**src/rtl/srm_pkg.sv**
```systemverilog
// Shared encodings for the Simple RISC Machine control path: opcodes, ALU ops,
// controller states and the register/writeback select codes.
package srm_pkg;

  localparam logic [2:0] OPC_MOV = 3'b110;
  localparam logic [2:0] OPC_ALU = 3'b101;

  localparam logic [1:0] OP_MOV  = 2'b00;
  localparam logic [1:0] OP_MOVI = 2'b10;

  localparam logic [1:0] ALU_ADD = 2'b00;
  localparam logic [1:0] ALU_CMP = 2'b01;
  localparam logic [1:0] ALU_AND = 2'b10;
  localparam logic [1:0] ALU_MVN = 2'b11;

  localparam logic [2:0] NSEL_NONE = 3'b000;
  localparam logic [2:0] NSEL_RN   = 3'b001;
  localparam logic [2:0] NSEL_RD   = 3'b010;
  localparam logic [2:0] NSEL_RM   = 3'b100;

  localparam logic [1:0] VSEL_C   = 2'b00;
  localparam logic [1:0] VSEL_IMM = 2'b10;

  typedef enum logic [2:0] {
    S_WAIT      = 3'd0,
    S_DECODE    = 3'd1,
    S_GET_A     = 3'd2,
    S_GET_B     = 3'd3,
    S_EXEC      = 3'd4,
    S_WRITE_REG = 3'd5,
    S_WRITE_IMM = 3'd6
  } state_t;

endpackage

```
**src/rtl/srm_status_reg.sv**
```systemverilog
// Load-enable status flag register with synchronous reset; one flop per bit so
// branch logic can later reuse it at other widths.
module srm_status_reg #(
  parameter int WIDTH = 3
) (
  input  logic             clk,
  input  logic             reset,
  input  logic             load,
  input  logic [WIDTH-1:0] d,
  output logic [WIDTH-1:0] q
);

  genvar gi;
  generate
    for (gi = 0; gi < WIDTH; gi++) begin : g_bit
      logic bit_reg;

      always_ff @(posedge clk) begin
        if (reset) begin
          bit_reg <= 1'b0;
        end else if (load) begin
          bit_reg <= d[gi];
        end
      end

      assign q[gi] = bit_reg;
    end
  endgenerate

endmodule

```
**src/rtl/srm_controller.sv**
```systemverilog
// Instruction-sequencing FSM for the Simple RISC Machine datapath. Outputs are
// Moore-decoded from the state and the instruction fields latched in WAIT.
module srm_controller
  import srm_pkg::*;
(
  input  logic       clk,
  input  logic       reset,
  input  logic       s,
  input  logic [2:0] opcode,
  input  logic [1:0] op,
  input  logic       Z_in,
  input  logic       N_in,
  input  logic       V_in,
  output logic       w,
  output logic [2:0] nsel,
  output logic [1:0] vsel,
  output logic       loada,
  output logic       loadb,
  output logic       loadc,
  output logic       loads,
  output logic       write,
  output logic       asel,
  output logic       bsel,
  output logic [1:0] ALUop,
  output logic       Z_out,
  output logic       N_out,
  output logic       V_out
);

  state_t     state_reg, state_next;
  logic [2:0] opcode_reg;
  logic [1:0] op_reg;
  logic [2:0] status_q;

  logic is_movi, is_mov, is_alu, is_cmp, is_mvn;

  assign is_movi = (opcode_reg == OPC_MOV) && (op_reg == OP_MOVI);
  assign is_mov  = (opcode_reg == OPC_MOV) && (op_reg == OP_MOV);
  assign is_alu  = (opcode_reg == OPC_ALU);
  assign is_cmp  = is_alu && (op_reg == ALU_CMP);
  assign is_mvn  = is_alu && (op_reg == ALU_MVN);

  // Instruction fields are captured only when a start is accepted, so input
  // changes mid-instruction cannot alter the sequence.
  always_ff @(posedge clk) begin
    if (reset) begin
      state_reg  <= S_WAIT;
      opcode_reg <= 3'b000;
      op_reg     <= 2'b00;
    end else begin
      state_reg <= state_next;
      if (state_reg == S_WAIT && s) begin
        opcode_reg <= opcode;
        op_reg     <= op;
      end
    end
  end

  always_comb begin
    state_next = state_reg;
    w          = 1'b0;
    nsel       = NSEL_NONE;
    vsel       = VSEL_C;
    loada      = 1'b0;
    loadb      = 1'b0;
    loadc      = 1'b0;
    loads      = 1'b0;
    write      = 1'b0;
    asel       = 1'b0;
    bsel       = 1'b0;
    ALUop      = ALU_ADD;

    case (state_reg)
      S_WAIT: begin
        w = 1'b1;
        if (s) state_next = S_DECODE;
      end
      S_DECODE: begin
        if (is_movi)               state_next = S_WRITE_IMM;
        else if (is_mov || is_mvn) state_next = S_GET_B;
        else if (is_alu)           state_next = S_GET_A;
        else                       state_next = S_WAIT;
      end
      S_GET_A: begin
        nsel       = NSEL_RN;
        loada      = 1'b1;
        state_next = S_GET_B;
      end
      S_GET_B: begin
        nsel       = NSEL_RM;
        loadb      = 1'b1;
        state_next = S_EXEC;
      end
      S_EXEC: begin
        ALUop = is_alu ? op_reg : ALU_ADD;
        asel  = is_mov;
        // CMP only updates flags; every other instruction goes on to writeback.
        if (is_cmp) begin
          loads      = 1'b1;
          state_next = S_WAIT;
        end else begin
          loadc      = 1'b1;
          state_next = S_WRITE_REG;
        end
      end
      S_WRITE_REG: begin
        nsel       = NSEL_RD;
        vsel       = VSEL_C;
        write      = 1'b1;
        state_next = S_WAIT;
      end
      S_WRITE_IMM: begin
        nsel       = NSEL_RN;
        vsel       = VSEL_IMM;
        write      = 1'b1;
        state_next = S_WAIT;
      end
      default: state_next = S_WAIT;
    endcase
  end

  srm_status_reg #(.WIDTH(3)) u_status (
    .clk   (clk),
    .reset (reset),
    .load  (loads),
    .d     ({Z_in, N_in, V_in}),
    .q     (status_q)
  );

  assign Z_out = status_q[2];
  assign N_out = status_q[1];
  assign V_out = status_q[0];

endmodule

```
**config.mk**
```make
export PLATFORM = ihp-sg13g2
export DESIGN_NAME = srm_controller
export DESIGN_NICKNAME = d
export VERILOG_FILES = /design/src/rtl/srm_pkg.sv /design/src/rtl/srm_status_reg.sv /design/src/rtl/srm_controller.sv
export SDC_FILE = /design/constraint.sdc
export NUM_CORES = 1
export LEC_CHECK = 0
export ABC_AREA = 1
export BUFFER_PORTS_ARGS = -buffer_cell sg13g2_buf_2
export CAP_MARGIN = 30
export CORE_AREA = 24 24 87 90
export CTS_CLUSTER_SIZE = 4
export DETAILED_ROUTE_END_ITERATION = 16
export DIE_AREA = 0 0 111 114
export PLACE_DENSITY = 0.55
export REMOVE_ABC_BUFFERS = 1
export SLEW_MARGIN = 25
export SYNTH_ARGS = -nofsm -noshare
export SYNTH_HDL_FRONTEND = slang
export SYNTH_SLANG_ARGS = --single-unit
```
**constraint.sdc**
```tcl
create_clock -name clk -period 1.3 [get_ports clk]
set_clock_uncertainty 0.1 [all_clocks]
set_input_delay 0 -clock clk [delete_from_list [all_inputs] [get_ports clk]]
set_output_delay 0 -clock clk [all_outputs]
set_load 0.02 [all_outputs]
```
After elaboration in Yosys (flattened, before gate mapping) --
Cells that the tools add are included.
Cells by class: add/subtract/negate cells 0, multipliers 0, div/mod/pow operators 0, order comparisons 0, eq/ne operators 12, shift operators 0, mux-type cells 19, bitwise logic cells 0, reduce and logical (&&, ||, !) cells 10
Operator list (number):
- == test 3 bit (second input constant) | 5
- case mux 3 bit (5 select lines) | 1
- two-way mux 2 bit | 5
- two-way mux 1 bit | 9
- two-way mux 3 bit | 3
- case mux 3 bit (3 select lines) | 1
- == test 3 x 2 -> 1 bit (second input constant) | 2
- logical AND 1 bit | 5
- == test 2 bit (second input constant) | 2
- OR reduction 2 bit | 2
- == test 3 x 1 -> 1 bit (second input constant) | 1
- logical NOT 3 bit | 1
- == test 2 x 1 -> 1 bit (second input constant) | 1
- logical NOT 2 bit | 1
- inequality test 2 bit (second input constant) | 1
- logical OR 1 bit | 1
Word-level totals: register bits after elaboration 11, bits in latches 0, RAM bits 0, bits in read-only memories 0, input bits 11, output and inout bits 18, word-level logic and storage cells 47, memories kept 0

Logic depth before layout (Yosys ltp) --
Gate-level depths: netlist (run 1).
depth after elaboration 6, mapped depth 6, depth with buffers taken out 6

By module --
Synthesis (run 1) repeated with hierarchy kept, for this count alone.
Unflattened totals: cell total of the unflattened synthesis 101, area total of the unflattened synthesis 1248.3 um^2
By module, submodules not included:
- srm_controller | times used 1, cells each 74, area each 907.2 um^2, sequential area each 391.9 um^2
- srm_status_reg | times used 1, cells each 27, area each 341.1 um^2, sequential area each 147.0 um^2

Worst setup path before layout (run 1) --
Ideal clock, no wire load.
path kind register -> register, from reg state_reg[2], to reg op_reg[0], setup time 0.124 ns, data arrival time 0.909 ns, data required time 1.076 ns, slack 0.167 ns, stages on the path, launching flop included 5, period minus slack after synthesis 1.133 ns, cells stage by stage dfrbpq_1 nor3_1 nand2_2 o21ai_1 a21oi_1
On the way: cells in the longest elaborated chain, start to end 2
RTL lines:
- start, declared | line srm_controller.sv:30 | state_t state_reg, state_next;
- start signal, assigned | line srm_controller.sv:51 | state_reg <= state_next;
- logical NOT 3 bit | line srm_controller.sv:52 | if (state_reg == S_WAIT && s) begin
- logical AND 1 bit | line srm_controller.sv:52
- end signal, assigned | line srm_controller.sv:54 | op_reg <= op;
- end, declared | line srm_controller.sv:32 | logic [1:0] op_reg;
Every way passes these cells. A chain may end at the register's enable or synchronous reset.

Worst setup path in the final report (run 1) --
from reg opcode_reg[2], to out loads
On the way: cells in the longest elaborated chain, start to end 4
RTL lines:
- start, declared | line srm_controller.sv:31 | logic [2:0] opcode_reg;
- start signal, assigned | line srm_controller.sv:53 | opcode_reg <= opcode;
- == test 3 bit | line srm_controller.sv:39 | assign is_alu = (opcode_reg == OPC_ALU);
- logical AND 1 bit | line srm_controller.sv:40 | assign is_cmp = is_alu && (op_reg == ALU_CMP);
- two-way mux 1 bit | line srm_controller.sv:98 | if (is_cmp) begin
- two-way mux 1 bit | line srm_controller.sv:73 | case (state_reg)
- end, declared | line srm_controller.sv:20 | output logic loads,
Every way passes these cells.

==> flow_summary.toml, run 1 <==
[run_status]
status = "complete, no violations"

[yosys]
synth_compound_area_frac = 0.1111
yosysWarningCount = 1
ys_ff_latch = 11
synth_mux_area_frac = 0
synth_comb_area_leader = "simple AND/OR/NAND/NOR gates"
netlist_area_um2 = 1143
syn-instance-count = 86
synth_seq_area_share = 0.4714
yosysUniqueCellTypes = 18
synth.avg_cell_area_um2 = 13.29
synth_xor_area_frac = 0
yosys.area_share.simple = 0.3111

[clock_tree]
htree_levels = 1
cts.clk_slew.worst_paths_ps = 70
cts_buffers = 3
cts_max_path_buffers = 2
clkSinkCount = 11
clock_latency_ps = 160
ctsRootBufferMaster = "buf_2"
postCtsSetupBuffers = 0
cts_tree = "done"

[routing]
drc = 0
vias_per_cell = 4.825
routedWlPerCell_um = 20.40
wirelength_um = 2795
vias = 661
drtIter0Drc = 34
firstDrtPassIters = 4
drtAntennaViolNets = 0

[min_path]
hold_class = "reg2reg"

[timing]
fmax_ghz = 0.8747
slew_viol_final = 0
drv_fanout = 0
tightest_slew_ps = 249.3
finalCritPeriodShare = 0.8795
period_needed_ps = 1143
hold_viol_final = 0
hold_slack_ps = 223.1
setup_viol = 0
max_slew_margin = 0.9006
setup_ws_ps = 156.7
rsz0062_at_grt = "false"
finalSetupTns_ps = 0

[floorplanning]
tapCellCount = 0
start_util = 0.3006
die_area_um2 = 12650
fp-row-count = 16
design.core.area_um2 = 3803
die_h_um = 114
die_x_um = 111
ios = 29

[critical_path]
crit_path_max_fanout = 6
crit_path_end_kind = "primary output"
critPathKind = "reg2out"
worst_ep_arrival_time_ps = 1040
worstPathRequired_ps = 1200
start_kind = "register"

[place]
dp_slack_ps = 222.3
dp_hpwl_um = 2334
portBuffers = 26
gp_congestion = 0.5407
dpl_cell_area_um2 = 1459

[pwr]
ir_worst_vdd_uv = 1782
pwr_density_cell_nw_per_um2 = 417.5
total_power_mw = 0.6939
p_leak_nw = 139.2

[final_layout]
syn_to_final_growth_pct = 45.40
nets = 149
drive_gt1_frac = 0.2701
final_common_cell = "buf_2"
final_area_um2 = 1662
antenna_cells = 0
layout_common_cells = "buf_2 (29), inv_1 (12), nor3_1 (12), nor2_1 (12)"

[grt]
grt_use_total = 0.03164
grt_pass1_wl_um = 4356
antenna_found_initial = 0
grt_pass1_vias = 680
overflow = 0
grt_max_degree = 9

[job]
max_cap_viol_count = 0
metal layers:
| layer | wire (um) | vias up | part of all wire | track usage |
|---|---|---|---|---|
| Metal2 | 1484 | 285 | 0.53 | 0.07906 |
| Metal3 | 1279 | 6 | 0.46 | 0.05115 |
| Metal5 | 0 | - | 0 | 0 |
| Metal4 | 31 | 0 | 0.011 | 0 |
| Metal1 | - | 370 | - | - |
stage by stage:
stage                     std cells  utilization
after detailed placement        123       0.3836
after CTS                       137       0.4351
after global placement          123       0.3836
after floorplan                  94            -
final                           137       0.4370
after global routing            137       0.4370
cell usage after synthesis:
| master | n | area, um^2 |
|---|---|---|
| nand2_1 | 7 | 50.80 |
| o21ai_1 | 5 | 45.36 |
| or2_1 | 1 | 9.072 |
| buf_1 | 3 | 21.77 |
| tiehi | 1 | 7.258 |
| nand2_2 | 2 | 21.77 |
| tielo | 1 | 7.258 |
| nor3_1 | 13 | 117.9 |
| nand3_1 | 4 | 36.29 |
| dfrbpq_1 | 11 | 538.9 |
| nand2b_1 | 1 | 9.072 |
| nor2b_2 | 1 | 12.70 |
| inv_1 | 11 | 59.88 |
| inv_4 | 1 | 10.89 |
| nor2_1 | 12 | 87.09 |
| nor2_2 | 1 | 10.89 |
| a21oi_1 | 9 | 81.65 |
| inv_2 | 2 | 14.52 |
power by group:
group	internal (mW)	switching, mW
logic	0.0420	0.0419
registers	0.475	0.0110
clock network	0.0487	0.0756
worst paths after layout:
kind              slack (ps)                      start  depth (start not counted)                        end
setup / recovery         160              opcode_reg[2]                          5                      loads
hold / removal           220  u_status.g_bit[2].bit_reg                          2  u_status.g_bit[2].bit_reg
setup reg to reg         180              opcode_reg[2]                          6  u_status.g_bit[0].bit_reg
hold reg to reg          220  u_status.g_bit[2].bit_reg                          2  u_status.g_bit[2].bit_reg
cell type report:
| type | count | area (um^2) |
|---|---|---|
| Inverter | 14 | 85.28 |
| Clock inverter | 1 | 5.443 |
| Timing Repair Buffer | 39 | 420.9 |
| Clock buffer | 3 | 27.22 |
| Tie cell | 13 | 94.35 |
| Sequential cell | 11 | 538.9 |
| Multi-Input combinational cell | 56 | 489.9 |
| Fill cell | 254 | 2141 |
worst max-delay path, cell delays in order, from the launching register on:
cell	delay, ps
dfrbpq_1	230
nand2_2	60
nor2b_2	70
nand3_1	230
nor2_2	150
buf_2	140
cells by family (layout without fill, tap and decap cells):
family | Yosys count | after routing
compound gates | 14 | 14
buf+inv | 17 | 57
flops | 11 | 11
other cells | 2 | 13
simple gates | 42 | 42
what timing repair did:
item | in CTS | in global routing
setup endpoints to repair | 0 | 1
hold buffers | 10 | 0
endpoints found under the hold margin | 11 | 0
gates resized for setup | 0 | 1
No activity file was read; power rests on OpenSTA's default activity.
==> run 2: changes to the inputs <==
GPL_TIMING_DRIVEN = 0   (was unset)
==> run 2 against run 1 <==
Effect of this change:
- core utilization fell by 0.57 points
- final cell count fell by 1.5%
- first-iteration DRC count fell by 15%
- power fell by 0.52%
- clock power barely moved
- die area did not move
- cell area fell by 1.3%
==> flow_summary.toml, run 2 (synthesized netlist as in run 1, its figures left out) <==
[run_status]
status = "complete, no violations"

[clock_tree]
cts_buffers = 3
clkSinkCount = 11
cts_max_path_buffers = 2
clock_latency_ps = 170
cts_tree = "done"
cts_resized = 0
htree_levels = 1
ctsRootBufferMaster = "buf_2"
cts.clk_slew.worst_paths_ps = 70

[timing]
tightest_slew_ps = 275.6
max_slew_margin = 0.8901
drv_fanout = 0
fmax_ghz = 0.8556
slew_viol_final = 0
setup_viol = 0
finalSetupTns_ps = 0
hold_viol_final = 0
finalCritPeriodShare = 0.8991
rsz0062_at_grt = "false"
period_needed_ps = 1169

[critical_path]
timing.rr.end = "u_status.g_bit[0].bit_reg"
worst_ep_arrival_time_ps = 1070
crit_path_end_kind = "primary output"
crit_path_max_fanout = 6
critPathKind = "reg2out"
crit_end = "loads"
cp-startpoint = "opcode_reg[1]"
reg2reg_from = "opcode_reg[1]"
reg2reg_slack_ps = 150
reg2reg_depth = 6
worstPathRequired_ps = 1200
start_kind = "register"

[floorplanning]
die_h_um = 114
die_area_um2 = 12650
ios = 29
fp-row-count = 16
design.core.area_um2 = 3803
tapCellCount = 0
die_x_um = 111
start_util = 0.3006

[routing]
wirelength_um = 2730
drc = 0
drtAntennaViolNets = 0
vias_per_cell = 4.719
drtIter0Drc = 29
routedWlPerCell_um = 20.22
firstDrtPassIters = 2
vias = 637

[min_path]
hold_class = "reg2reg"

[pwr]
p_switching_mw = 0.1263
p_leak_nw = 138.5
total_power_mw = 0.6903
combPwrFrac = 0.118
internal_power_mw = 0.5638
ir_worst_vdd_uv = 2397
pwr_density_cell_nw_per_um2 = 420.8
seqPwrFrac = 0.703
p_sw_frac = 0.1830
clkPwrFrac = 0.179

[final_layout]
antenna_cells = 0
nFillCells = 267
nets = 147
final_common_cell = "buf_2"
seqCellArea_um2 = 538.9
layout_common_cells = "buf_2 (29), nor3_1 (13), inv_1 (12), nor2_1 (12)"
syn_to_final_growth_pct = 43.49
drive_gt1_frac = 0.2667
multi_input_area_um2 = 482.6
final_util = 0.4313
fin_cells = 135

[place]
placed_cells = 121
portBuffers = 26
dp_hpwl_um = 2202
gp_congestion = 0.5400

[grt]
antenna_found_initial = 0
overflow = 0
grt_pass1_wl_um = 4255
grt_use_total = 0.03139
grt_pass1_vias = 677
grt_max_degree = 9

[job]
max_cap_viol_count = 0
## run 2: changes by cell type in the layout (fill, tap and decap cells not counted), sizes merged
| cell | change |
|---|---|
| buf | -2 |
## run 2: cell type report
type                            instances  share of cell area
Inverter                               14             0.05199
Multi-Input combinational cell         56              0.2942
Clock buffer                            3             0.01659
Tie cell                               13             0.05752
Clock inverter                          1            0.003319
Timing Repair Buffer                   37              0.2478
Sequential cell                        11              0.3285
## run 2: power by group through the flow
stage,Sequential [mW],Clock [mW],Combinational (mW)
detailed placement,0.494,0,0.0639
finish,0.485,0.123,0.0816
floorplan,0.492,0,0.0399
CTS,0.485,0.133,0.0821
global placement,0.494,0,0.0610
global route,0.486,0.143,0.0935
## run 2: worst min-delay path by stage
stage	slack, ps	endpoint	startpoint	cells past startpoint
floorplan	-40	state_reg[1]	reset	1
global route	230	u_status.g_bit[1].bit_reg	u_status.g_bit[1].bit_reg	2
global placement	60	state_reg[1]	reset	2
detailed placement	60	state_reg[1]	reset	2
finish	210	opcode_reg[1]	opcode_reg[1]	2
CTS	220	opcode_reg[1]	opcode_reg[1]	2
## run 2: through the flow
stage	hold WS (ps)	worst slack [ps]	cell area, um^2
3_5_place_dp	60.42	173.0	1444
2_1_floorplan	-44.15	159.4	1201
5_1_grt	232.6	9.673	1640
3_3_place_gp	60.54	202.3	1437
4_1_cts	218.2	106.6	1640
6_report	211.4	131.2	1640
## run 2: what timing repair did
action                                 CTS  global route
endpoints found under the hold margin   11             0
hold buffers                            10             0
setup buffers                            0             0
## run 2: critical path: stages, from the launching register on
cell      delay, ps
dfrbpq_1        210
inv_4            30
nor2b_2         110
nand3_1         250
nor2_2          150
buf_2           140
## run 2: per-layer routing
layer / up-vias / track usage / wire (um)
Metal5: - / 0 / 0
Metal1: 368 / - / -
Metal3: 0 / 0.05172 / 1246
Metal2: 269 / 0.07713 / 1483
Metal4: 0 / 0 / 0
